===== config.mk =====
export PLATFORM = asap7
export DESIGN_NAME = clk_gen_multi_flat
export DESIGN_NICKNAME = d
export VERILOG_FILES = /design/src/rtl/clk_gen_multi_if.sv /design/src/rtl/clk_gen_multi.sv /design/src/flat_wrapper.sv
export SDC_FILE = /design/constraint.sdc
export NUM_CORES = 1
export LEC_CHECK = 0
export ABC_AREA = 1
export ABC_CLOCK_PERIOD_IN_PS = 680
export BUFFER_PORTS_ARGS = -buffer_cell BUFx2_ASAP7_75t_R
export CAP_MARGIN = 20
export CORE_ASPECT_RATIO = 0.9
export CORE_MARGIN = 2.5
export CORE_UTILIZATION = 60
export CORNER = TC
export CTS_CLUSTER_SIZE = 20
export DETAILED_ROUTE_END_ITERATION = 7
export GPL_TIMING_DRIVEN = 0
export PLACE_DENSITY = 0.79
export SYNTH_ARGS = -nofsm -noshare
export SYNTH_HDL_FRONTEND = slang
export SYNTH_SLANG_ARGS = --single-unit
export TNS_END_PERCENT = 50

===== constraint.sdc =====
# times in ps, capacitances in fF
create_clock -name clk -period 680 [get_ports clk]
set_clock_uncertainty 10 [all_clocks]
set_input_delay 102 -clock clk [delete_from_list [all_inputs] [get_ports clk]]
set_output_delay 102 -clock clk [all_outputs]
set_load 0.5 [all_outputs]

===== src/rtl/clk_gen_multi_if.sv =====
// clk_gen_multi_if: groups the per-channel control inputs and divided-clock outputs of clk_gen_multi.
// Ports (signals): en, sync, div_load, div_in, mode_in (master -> slave); clk_out, tick, pend (slave -> master).
// Modports: master = controller / testbench side, slave = clk_gen_multi side.
interface clk_gen_multi_if #(
  parameter int N_CH  = 2,
  parameter int CNT_W = 32
);
  logic [N_CH-1:0]       en;
  logic                  sync;
  logic [N_CH-1:0]       div_load;
  logic [N_CH*CNT_W-1:0] div_in;
  logic [N_CH-1:0]       mode_in;
  logic [N_CH-1:0]       clk_out;
  logic [N_CH-1:0]       tick;
  logic [N_CH-1:0]       pend;

  modport master (
    output en, sync, div_load, div_in, mode_in,
    input  clk_out, tick, pend
  );

  modport slave (
    input  en, sync, div_load, div_in, mode_in,
    output clk_out, tick, pend
  );
endinterface


===== src/rtl/clk_gen_multi.sv =====
// clk_gen_multi: N_CH independent programmable dividers, each producing a 50% toggle clock or a one-cycle tick.
// Ports: clk, rst (sync, active-high); bus (slave): en/sync/div_load/div_in/mode_in in, clk_out/tick/pend out.
// Latency: all outputs registered; tick appears the cycle after the terminal edge. No backpressure.
module clk_gen_multi #(
  parameter int N_CH    = 2,
  parameter int CNT_W   = 32,
  parameter int DEF_DIV = 5
) (
  input  logic           clk,
  input  logic           rst,
  clk_gen_multi_if.slave bus
);

  localparam logic [CNT_W-1:0] DEF_DIV_W = CNT_W'(DEF_DIV);
  localparam logic [CNT_W-1:0] ONE_W     = CNT_W'(1);

  logic [CNT_W-1:0] cnt_q    [N_CH];
  logic [CNT_W-1:0] cnt_d    [N_CH];
  logic [CNT_W-1:0] div_q    [N_CH];
  logic [CNT_W-1:0] div_d    [N_CH];
  logic [CNT_W-1:0] shd_div_q[N_CH];
  logic [CNT_W-1:0] shd_div_d[N_CH];
  logic [N_CH-1:0]  mode_q, mode_d;         // 0 = toggle, 1 = pulse
  logic [N_CH-1:0]  shd_mode_q, shd_mode_d;
  logic [N_CH-1:0]  clk_q, clk_d;
  logic [N_CH-1:0]  tick_q, tick_d;
  logic [N_CH-1:0]  pend_q, pend_d;

  // A zero divisor behaves as divide-by-one.
  function automatic logic [CNT_W-1:0] eff_div(input logic [CNT_W-1:0] d);
    return (d == '0) ? ONE_W : d;
  endfunction

  always_comb begin
    cnt_d      = cnt_q;
    div_d      = div_q;
    shd_div_d  = shd_div_q;
    mode_d     = mode_q;
    shd_mode_d = shd_mode_q;
    clk_d      = clk_q;
    pend_d     = pend_q;
    tick_d     = '0;
    for (int k = 0; k < N_CH; k++) begin
      if (bus.sync) begin
        // Restart all channels together; a load arriving now bypasses the shadow wait.
        cnt_d[k] = '0;
        if (bus.div_load[k]) begin
          div_d[k]      = bus.div_in[k*CNT_W +: CNT_W];
          mode_d[k]     = bus.mode_in[k];
          shd_div_d[k]  = bus.div_in[k*CNT_W +: CNT_W];
          shd_mode_d[k] = bus.mode_in[k];
          pend_d[k]     = 1'b0;
        end else if (pend_q[k]) begin
          div_d[k]  = shd_div_q[k];
          mode_d[k] = shd_mode_q[k];
          pend_d[k] = 1'b0;
        end
      end else if (bus.div_load[k] && !bus.en[k]) begin
        // Idle channel: nothing to disturb, so take the new setting immediately.
        cnt_d[k]      = '0;
        div_d[k]      = bus.div_in[k*CNT_W +: CNT_W];
        mode_d[k]     = bus.mode_in[k];
        shd_div_d[k]  = bus.div_in[k*CNT_W +: CNT_W];
        shd_mode_d[k] = bus.mode_in[k];
        pend_d[k]     = 1'b0;
      end else if (bus.en[k]) begin
        // '>=' keeps a channel from running away if the counter ever sits above the limit.
        if (cnt_q[k] >= eff_div(div_q[k]) - ONE_W) begin
          cnt_d[k] = '0;
          // The terminal edge itself still obeys the old mode.
          if (mode_q[k]) tick_d[k] = 1'b1;
          else           clk_d[k]  = ~clk_q[k];
          if (bus.div_load[k]) begin
            div_d[k]      = bus.div_in[k*CNT_W +: CNT_W];
            mode_d[k]     = bus.mode_in[k];
            shd_div_d[k]  = bus.div_in[k*CNT_W +: CNT_W];
            shd_mode_d[k] = bus.mode_in[k];
            pend_d[k]     = 1'b0;
          end else if (pend_q[k]) begin
            div_d[k]  = shd_div_q[k];
            mode_d[k] = shd_mode_q[k];
            pend_d[k] = 1'b0;
          end
        end else begin
          cnt_d[k] = cnt_q[k] + ONE_W;
          if (bus.div_load[k]) begin
            shd_div_d[k]  = bus.div_in[k*CNT_W +: CNT_W];
            shd_mode_d[k] = bus.mode_in[k];
            pend_d[k]     = 1'b1;
          end
        end
      end
    end
  end

  always_ff @(posedge clk) begin
    if (rst) begin
      for (int k = 0; k < N_CH; k++) begin
        cnt_q[k]     <= '0;
        div_q[k]     <= DEF_DIV_W;
        shd_div_q[k] <= DEF_DIV_W;
      end
      mode_q     <= '0;
      shd_mode_q <= '0;
      clk_q      <= '0;
      tick_q     <= '0;
      pend_q     <= '0;
    end else begin
      cnt_q      <= cnt_d;
      div_q      <= div_d;
      shd_div_q  <= shd_div_d;
      mode_q     <= mode_d;
      shd_mode_q <= shd_mode_d;
      clk_q      <= clk_d;
      tick_q     <= tick_d;
      pend_q     <= pend_d;
    end
  end

  assign bus.clk_out = clk_q;
  assign bus.tick    = tick_q;
  assign bus.pend    = pend_q;

endmodule


===== src/flat_wrapper.sv =====
// flat-port wrapper written by rule: the top's interface ports become plain ports
module clk_gen_multi_flat 
#(
  parameter int N_CH    = 2,
  parameter int CNT_W   = 32,
  parameter int DEF_DIV = 5
)
  (clk, rst, bus_en, bus_sync, bus_div_load, bus_div_in, bus_mode_in, bus_clk_out, bus_tick, bus_pend);
  clk_gen_multi_if #(.N_CH(N_CH), .CNT_W(CNT_W)) bus_i ();
  input  logic clk;
  input  logic rst;
  input wire logic [$bits(bus_i.en)-1:0] bus_en;
  input wire logic [$bits(bus_i.sync)-1:0] bus_sync;
  input wire logic [$bits(bus_i.div_load)-1:0] bus_div_load;
  input wire logic [$bits(bus_i.div_in)-1:0] bus_div_in;
  input wire logic [$bits(bus_i.mode_in)-1:0] bus_mode_in;
  output wire logic [$bits(bus_i.clk_out)-1:0] bus_clk_out;
  output wire logic [$bits(bus_i.tick)-1:0] bus_tick;
  output wire logic [$bits(bus_i.pend)-1:0] bus_pend;
  assign bus_i.en = bus_en;
  assign bus_i.sync = bus_sync;
  assign bus_i.div_load = bus_div_load;
  assign bus_i.div_in = bus_div_in;
  assign bus_i.mode_in = bus_mode_in;
  assign bus_clk_out = bus_i.clk_out;
  assign bus_tick = bus_i.tick;
  assign bus_pend = bus_i.pend;
  clk_gen_multi #(.N_CH(N_CH), .CNT_W(CNT_W), .DEF_DIV(DEF_DIV)) u_core (.clk(clk), .rst(rst), .bus(bus_i));
endmodule

==> results of run 1 <==
==> cell families (layout without fill, tap and decap cells) <==
kind of cell | after synthesis | count (layout) | synth area share [%]
xor+xnor | 71 | 71 | 5.42
flops | 202 | 202 | 28.0
buf+inv | 286 | 404 | 7.30
simple gates | 861 | 861 | 40.2
compound gates | 361 | 361 | 18.6
fa+ha+maj | 9 | 9 | 0.560
==> Yosys cell counts, types with 28 or more instances <==
cell      instances
AND2x2          112
NOR2x2           30
OAI21x1         150
AOI21x1         100
NAND3x1          56
DFFHQNx1        202
NAND2x1         190
AO21x1          101
AND3x1           68
NOR2x1          311
XOR2x2           65
NOR3x1           28
INVx1           222
BUFx2            40
==> stage by stage <==
step                      area [µm²]  setup slack (ps)
final                            226              43.9
after global routing             226              12.7
after CTS                        226              46.7
after detailed placement         220              45.2
after global placement           220              51.1
after floorplan                  211               119
==> state kept, by name, summed over array words and instances (netlist names) <==
signal	cells
u_core.cnt_q	64
u_core.div_q	64
u_core.shd_div_q	64
u_core.bus.clk_out	2
u_core.bus.pend	2
u_core.bus.tick	2
u_core.mode_q	2
u_core.shd_mode_q	2
==> per-layer routing <==
layer / part of all wire (%) / routed length [µm] / up-vias
M7: 0 / 0 / -
M6: 0.023 / 1 / 0
M5: 2.5 / 108 / 2
M4: 12 / 524 / 85
M3: 44 / 1870 / 748
M2: 41 / 1770 / 7863
M1: - / - / 5898
==> path summary, 6_finish.rpt <==
check             depth (start not counted)                 end  slack, ps              from
setup / recovery                         20    u_core.div_q[21]         44   u_core.div_q[2]
hold / removal                            3     u_core.cnt_q[0]         32         bus_en[1]
setup reg to reg                         20    u_core.div_q[21]         44   u_core.div_q[2]
hold reg to reg                           2  u_core.bus.tick[0]         55  u_core.mode_q[0]
==> worst reg2reg max path, stage by stage (launching register included) <==
cell and delay (ps):
DFFHQNx1 77, NAND2x2 34, NOR2x2 26, NAND2x1 26, NOR2x2 26, AOI21x1 49, NAND2x2 37, NOR2x2 33
AOI21x1 18, OAI21x1 17, NAND2x1 16, INVx1 15, OAI21x1 21, NOR2x1 18, NAND3x1 12, NOR2x1 14
OAI21x1 26, AOI21x1 65, BUFx6f 49, NOR2x2 20, NOR2x2 12
==> report_power, final <==
part	internal (mW)	leakage [nW]	switching [mW]
clock	0.155	7.61	0.128
sequential	0.372	45.0	0.0145
combinational	0.0845	140	0.137
==> area by class of cell <==
class / count / area (µm²) / area share (%)
multi-input cells: 1302 / 136 / 60.4
flip-flops and latches: 202 / 58.9 / 26.1
inverters: 222 / 9.71 / 4.30
clock buffers: 40 / 5.73 / 2.54
plain buffers: 64 / 5.67 / 2.51
repair buffers: 76 / 5.54 / 2.45
well taps: 130 / 3.79 / 1.68
clock inverters: 2 / 0.146 / 0.0645
==> qor.yml, run 1 <==
outcome:
  status: "finished clean"
clocking:
  htreeDepth: 1
  clkSinkCount: 202
  tritoncts: "done"
  hold_buffers: 0
  clk_pin_slew_ps: 17
  clockRootBuffer: "BUFx4"
  insertion_delay_ps: 102
  cts_buffers: 25
  clk_path_buf_depth: 3
  cts_setup_buffers: 0
  cts-resized-gates: 0
logic_synthesis:
  synth.area.top_cells: "DFFHQNx1, NOR2x1, OAI21x1"
  yosysTopAreaCell: "DFFHQNx1"
  ys_types: 34
  async_flop_share_pct: 0
  syn_inst: 1790
  synth_warnings: 1
  synth.cell_area_um2: 211
  synth_seq_cells: 202
  synthesis.nets: 1863
  synth_top_area_share_pct: 28.0
  synth_ff_type: "DFFHQNx1"
  syn_area_per_cell_um2: 0.118
  ys_seq_area_share_pct: 28.0
final_layout:
  layout_commonest_cell: "NOR2x1"
  finalNonFillerCells: 2038
  layout-drive-gt1-share_pct: 22.9
  fillCellCount: 1924
  final_util_pct: 65.3
  diodes: 0
  final_cell_mix: "NOR2x1, INVx1, DFFHQNx1, NAND2x1, OAI21x1"
  num-nets-final: 1966
  syn_to_final_growth_pct: 7.22
job:
  maxCapViolCount: 0
route:
  wire_per_inst_um: 2.10
  drc: 0
  drtIter0Drc: 198
  dr.pass1.iters: 4
  drt-total-wl_um: 4280
  ant_nets: 0
  vias: 14600
  vias_per_cell: 7.16
die:
  row_count: 65
  coreArea_um2: 346
  die_height_um: 22.8
  die_x_um: 24.8
  start_util_pct: 60.9
  ioPinCount: 79
  die-area_um2: 564
global_routing:
  busiest_layer: "M2"
  grt_pass1_wl_um: 6720
  grt_use_total_pct: 9.06
  overflow: 0
  grt_pass1_vias: 13400
  use_m3_pct: 16.9
  use_m4_pct: 3.05
  grt_max_degree: 13
  grt_util_m2_pct: 22.5
worst_setup_path:
  crit_required_ps: 755
  worstPathMaxFanout: 10
  crit_family: "simple AND/OR/NAND/NOR gates"
  slowest_delay_ps: 77
  crit_slowest_cell: "DFFHQNx1"
  arrival_ps: 711
  path_cells: "NAND2x2 -> NOR2x2 -> NAND2x1 -> NOR2x2 -> AOI21x1 -> NAND2x2 -> NOR2x2 -> AOI21x1 -> OAI21x1 -> NAND2x1 -> INVx1 -> OAI21x1 -> NOR2x1 -> NAND3x1 -> NOR2x1 -> OAI21x1 -> AOI21x1 -> BUFx6f -> NOR2x2 -> NOR2x2"
  cp-end-kind: "flip-flop"
  startpoint_type: "flip-flop"
  timing.critical_path.mode_cell: "NOR2x2"
  crit_type: "flip-flop to flip-flop"
  path_buf_inv: 2
sta:
  clock.fmax_ghz: 1.57
  fin_crit_sh_pct: 93.5
  grt_setup_unrepaired: "false"
  relSlewSlack_pct: 64.7
  fin_tns_setup_ps: 0
  hold-worst-slack_ps: 31.5
  worst_pin_slew_ps: 113
  hold_viol_final: 0
  period_minus_slack_ps: 636
  setup_violations: 0
  final_max_slew_viol_count: 0
placed_design:
  globalplace.congestion: 0.585
  port_buffers: 76
  hpwl_um: 3500
  dp.cells: 1996
power:
  p_total_mw: 0.892
  powerDensity_nw_per_um2: 3950
  ir_drop_v: 0.00163
  power.leakage_nw: 193
hold_path:
  hold_path.class: "input port to flip-flop"
Power figures use the tool's default switching activity.
==> run 2: changes to the inputs <==
- CORE_UTILIZATION: 60 -> 48
- PLACE_DENSITY: 0.79 -> 0.66
==> qor.yml, run 2 (synthesis results as in run 1) <==
placed_design:
  globalplace.congestion: 0.579  # -0.92%
  placed_area_um2: 220  # +0.19%
  hpwl_um: 3670  # +5.0%
  port_buffers: 76  # unchanged
route:
  wire_per_inst_um: 2.19  # +4.5%
  dr.pass1.iters: 3  # -1
  vias_per_cell: 7.10  # -0.86%
  drtIter0Drc: 157  # -21%
  drc: 0  # unchanged
  vias: 14400  # -1.1%
  drt-total-wl_um: 4460  # +4.2%
  ant_nets: 0  # unchanged
worst_setup_path:
  arrival_ps: 703  # -8 ps
  path_cells: "NAND2x1 -> NOR2x1 -> NAND2x2 -> NOR2x2 -> AOI21x1 -> NAND3x1 -> XOR2x2 -> XOR2x1 -> AND2x2 -> INVx1 -> NOR2x1 -> NAND3x1 -> NOR2x1 -> OAI21x1 -> AOI21x1 -> BUFx6f -> NOR2x2 -> NOR2x2"
  crit_required_ps: 736  # -19 ps
  reg2reg_from: "u_core.div_q[10]"
  worstPathMaxFanout: 10  # unchanged
  startpoint_type: "flip-flop"
  crit_type: "flip-flop to flip-flop"
  r2r-end: "u_core.div_q[20]"
  startpoint: "u_core.div_q[10]"
  cp-end-kind: "flip-flop"
  reg2regPathDepth: 18  # -10%
  slowest_delay_ps: 67  # -10 ps
  crit_slowest_cell: "DFFHQNx1"
  ff2ff_setup_slack_ps: 33  # -11 ps
clocking:
  htreeDepth: 1  # unchanged
  hold_buffers: 0  # unchanged
  clkSinkCount: 202  # unchanged
  tritoncts: "done"
  cts_setup_buffers: 0  # unchanged
  clockRootBuffer: "BUFx8"
  insertion_delay_ps: 82  # -20 ps
  cts_buffers: 14  # -44%
  clk_pin_slew_ps: 15  # -2 ps
  cts-resized-gates: 0  # unchanged
  clk_path_buf_depth: 3  # unchanged
sta:
  relSlewSlack_pct: 64.6  # -0.089 points
  setup_violations: 0  # unchanged
  hold-worst-slack_ps: 49.8  # +18.2 ps
  fin_tns_setup_ps: 0  # unchanged
  grt_setup_unrepaired: "false"
  worst_pin_slew_ps: 113  # +0.285 ps
  period_minus_slack_ps: 647  # +11.3 ps
  fin_crit_sh_pct: 95.2  # +1.7 points
  hold_viol_final: 0  # unchanged
  clock.fmax_ghz: 1.54  # -1.7%
  final_max_slew_viol_count: 0  # unchanged
outcome:
  status: "finished clean"
die:
  start_util_pct: 49.2  # -12 points
  die_height_um: 24.9  # +9.2%
  die_x_um: 27.1  # +9.4%
  coreArea_um2: 428  # +24%
  ioPinCount: 79  # unchanged
  die-area_um2: 674  # +20%
  row_count: 72  # +11%
final_layout:
  reg.largest.list: "u_core.cnt_q x64, u_core.div_q x64, u_core.shd_div_q x64"
  final_cell_mix: "NOR2x1, INVx1, DFFHQNx1, NAND2x1, OAI21x1"
  num-nets-final: 1955  # -0.56%
  syn_to_final_growth_pct: 7.31  # about the same
  fillCellCount: 2368  # +23%
  layout-drive-gt1-share_pct: 22.1  # -0.78 points
  fin_area_um2: 226  # about the same
  layout_commonest_cell: "NOR2x1"
  diodes: 0  # unchanged
power:
  power.leakage_nw: 194  # +0.55%
  ir_drop_v: 0.00233  # +43%
  power.switching_mw: 0.280  # +0.14%
  seq_power_share_pct: 42.5  # -0.9 points
  p_total_mw: 0.910  # +2.1%
  intPower_mw: 0.630  # +2.9%
  p_comb_share_pct: 24.4  # -0.5 points
  sw_frac_of_total_pct: 30.8  # -0.59 points
  powerDensity_nw_per_um2: 4030  # +2.0%
  clkPwrFrac_pct: 33.1  # +1.3 points
global_routing:
  grt_pass1_wl_um: 6890  # +2.5%
  grt_max_degree: 21  # +8
  grt_pass1_vias: 13200  # -1.5%
  grt_use_total_pct: 7.85  # -1.2 points
  overflow: 0  # unchanged
job:
  maxCapViolCount: 0  # unchanged
hold_path:
  min_to: "u_core.bus.tick[0]"
  holdCritStartpoint: "bus_sync"
  hold_depth: 3  # unchanged
  hold_path.class: "input port to flip-flop"
run 2: area by class of cell:
class / instances / area, µm² / share of cell area (%)
flip-flops and latches: 202 / 58.9 / 26.0
well taps: 144 / 4.20 / 1.86
plain buffers: 64 / 5.67 / 2.51
inverters: 222 / 9.71 / 4.29
multi-input cells: 1302 / 136 / 60.3
repair buffers: 76 / 5.54 / 2.45
clock buffers: 23 / 5.67 / 2.51
run 2: worst max-delay path: cells and delay by family (launching register included):
family / cells / cell delay, ps
compound gates: 3 / 137
xor+xnor: 2 / 74
buf+inv: 2 / 64
flops: 1 / 67
simple gates: 11 / 265
run 2: power groups by stage:
stage / Combinational [mW] / Sequential, mW / Clock, mW
after global placement: 0.220 / 0.398 / 0
after floorplan: 0.193 / 0.396 / 0
after global routing: 0.234 / 0.387 / 0.314
after detailed placement: 0.222 / 0.398 / 0
after CTS: 0.223 / 0.388 / 0.304
final: 0.222 / 0.387 / 0.301
run 2: layer usage:
metal / vias to the layer above / wire length (µm) / global-route usage, %
M2: 7889 / 2040 / 20.4
M7: - / 0 / 0
M3: 602 / 1920 / 14.5
M1: 5867 / - / -
M5: 0 / 126 / 1.47
M6: 0 / 0 / 0
M4: 77 / 369 / 1.77
run 2: worst max-delay path by stage:
stage | cells after the start | slack (ps) | to
floorplan | 18 | 119 | u_core.div_q[14]
global placement | 18 | 43 | u_core.div_q[20]
detailed placement | 18 | 41 | u_core.div_q[20]
CTS | 18 | 40 | u_core.div_q[20]
global route | 20 | 9 | u_core.div_q[21]
finish | 18 | 33 | u_core.div_q[20]
run 2: metrics by stage:
stage	util, %	setup WS [ps]	instances
4_1_cts	52.8	40.2	2033
3_3_place_gp	51.5	43.2	2010
6_report	52.8	32.6	2033
3_5_place_dp	51.5	40.8	2010
2_1_floorplan	-	119	1790
5_1_grt	52.8	8.69	2033
==> run 3: changes to the inputs <==
- CELL_PAD_IN_SITES_DETAIL_PLACEMENT: not set -> 1
- CELL_PAD_IN_SITES_GLOBAL_PLACEMENT: not set -> 1
- PLACE_DENSITY: 0.66 -> 0.8
==> qor.yml, run 3 (synthesis results as in run 1) <==
outcome:
  status: "finished clean"
die:
  die_x_um: 27.1  # unchanged
  coreArea_um2: 428  # unchanged
  die_height_um: 24.9  # unchanged
  die-area_um2: 674  # unchanged
  row_count: 72  # unchanged
  ioPinCount: 79  # unchanged
  start_util_pct: 49.2  # unchanged
global_routing:
  grt_pass1_vias: 13800  # +4.7%
  grt_pass1_wl_um: 7370  # +7.0%
  grt_use_total_pct: 8.41  # +0.57 points
  overflow: 0  # unchanged
  grt_max_degree: 21  # unchanged
clocking:
  clockRootBuffer: "BUFx8"
  hold_buffers: 0  # unchanged
  clk_pin_slew_ps: 18  # +3 ps
  cts_setup_buffers: 0  # unchanged
  tritoncts: "done"
  clk_path_buf_depth: 3  # unchanged
  clkSinkCount: 202  # unchanged
  cts_buffers: 14  # unchanged
  insertion_delay_ps: 84  # +2 ps
  htreeDepth: 1  # unchanged
  cts-resized-gates: 0  # unchanged
final_layout:
  num-nets-final: 1955  # unchanged
  syn_to_final_growth_pct: 7.17
  fin_area_um2: 226  # -0.14%
  finalNonFillerCells: 2032  # -0.049%
  final_cell_mix: "NOR2x1, INVx1, DFFHQNx1, NAND2x1, OAI21x1"
  final_util_pct: 52.7  # -0.072 points
  multi_input_area_um2: 136  # unchanged
  seq_area_um2: 58.9  # unchanged
  layout-drive-gt1-share_pct: 22.1  # -0.041 points
  diodes: 0  # unchanged
  reg.largest.list: "u_core.cnt_q x64, u_core.div_q x64, u_core.shd_div_q x64"
  fillCellCount: 3059  # +29%
  layout_commonest_cell: "NOR2x1"
placed_design:
  dp_slack_ps: 37.6  # -3.22 ps
  hpwl_um: 3880  # +5.6%
  placed_area_um2: 220  # unchanged
  port_buffers: 76  # unchanged
  globalplace.congestion: 0.572  # -1.2%
  dp.cells: 2010  # unchanged
worst_setup_path:
  r2r-end: "u_core.div_q[14]"
  arrival_ps: 700  # -3 ps
  cp-end-kind: "flip-flop"
  worstPathMaxFanout: 10  # unchanged
  crit_required_ps: 737  # about the same
  ff2ff_setup_slack_ps: 37  # +5 ps
  reg2regPathDepth: 18  # unchanged
  startpoint_type: "flip-flop"
  startpoint: "u_core.div_q[2]"
  crit_type: "flip-flop to flip-flop"
  crit_end: "u_core.div_q[14]"
  reg2reg_from: "u_core.div_q[2]"
route:
  m2Wirelength_um: 2150  # +5.5%
  wire_per_inst_um: 2.33  # +6.2%
  route.m3.wl_um: 2100  # +9.6%
  ant_nets: 0  # unchanged
  m4_length_um: 391  # +6.0%
  vias_per_cell: 7.11  # +0.13%
  vias: 14400  # +0.076%
  dr.pass1.iters: 3  # unchanged
  drtIter0Drc: 260  # +66%
  drc: 0  # unchanged
  drt-total-wl_um: 4730  # +6.1%
sta:
  period_minus_slack_ps: 643  # -4.52 ps
  fin_tns_setup_ps: 0  # unchanged
  hold_viol_final: 0  # unchanged
  worst_pin_slew_ps: 118  # +4.83 ps
  grt_setup_unrepaired: "false"
  final_max_slew_viol_count: 0  # unchanged
  fin_crit_sh_pct: 94.5  # -0.67 points
  relSlewSlack_pct: 63.1  # -1.5 points
  clock.fmax_ghz: 1.56  # +0.70%
  setup_ws_ps: 37.2  # +4.52 ps
  setup_violations: 0  # unchanged
power:
  powerDensity_nw_per_um2: 4000  # -0.75%
  power.leakage_nw: 193  # -0.24%
  ir_drop_v: 0.00363  # +56%
job:
  maxCapViolCount: 0  # unchanged
hold_path:
  hold_path.class: "input port to flip-flop"
-- run 3: final cells by class --
cell class	count	area share, %
plain buffers	64	2.51
clock buffers	21	2.34
clock inverters	1	0.0323
inverters	222	4.30
multi-input cells	1302	60.4
flip-flops and latches	202	26.1
well taps	144	1.86
repair buffers	76	2.45
-- run 3: how the worst min path moves through the flow --
stage | start | end | slack (ps) | cells after the start
floorplan | u_core.mode_q[0] | u_core.bus.tick[0] | 55 | 2
global placement | u_core.cnt_q[0] | u_core.cnt_q[0] | 61 | 2
detailed placement | u_core.cnt_q[0] | u_core.cnt_q[0] | 62 | 2
CTS | bus_en[1] | u_core.cnt_q[0] | 47 | 3
global route | bus_en[1] | u_core.cnt_q[0] | 46 | 3
finish | bus_en[1] | u_core.cnt_q[0] | 48 | 3
-- run 3: worst max-delay path: stages (launching register included) --
cell and delay [ps]:
DFFHQNx1 83, NAND2x2 21, NOR2x2 25, NAND2x1 18, NOR2x2 25, AOI211x1 65
NAND3x1 54, AOI21x1 30, NOR2x2 23, INVx1 15, NOR3x1 23, AND2x2 28
AOI21x1 14, NOR2x1 15, OAI21x1 24, AOI21x1 60, BUFx6f 49, NOR2x2 18
NOR2x2 12
-- run 3: routing by layer --
layer | global-route usage, % | share of wire, %
M7 | 0 | 0
M4 | 2.08 | 8.3
M5 | 1.03 | 1.7
M3 | 15.9 | 44
M2 | 21.8 | 45
M6 | 0 | 0
-- run 3: per-stage QoR --
step / hold WS [ps] / total power, mW
finish: 48.3 / 0.902
global route: 45.9 / 0.929
CTS: 46.7 / 0.908
detailed placement: 62.3 / 0.622
global placement: 61.3 / 0.618
floorplan: 55.0 / 0.589
-- run 3: power breakdown --
group / internal, mW / switching [mW] / total (mW) / leakage (nW)
Clock: 0.162 / 0.130 / 0.292 / 8.19
Combinational: 0.0845 / 0.139 / 0.223 / 140
Sequential: 0.372 / 0.0148 / 0.387 / 45.0
Total: 0.619 / 0.284 / 0.902 / 193
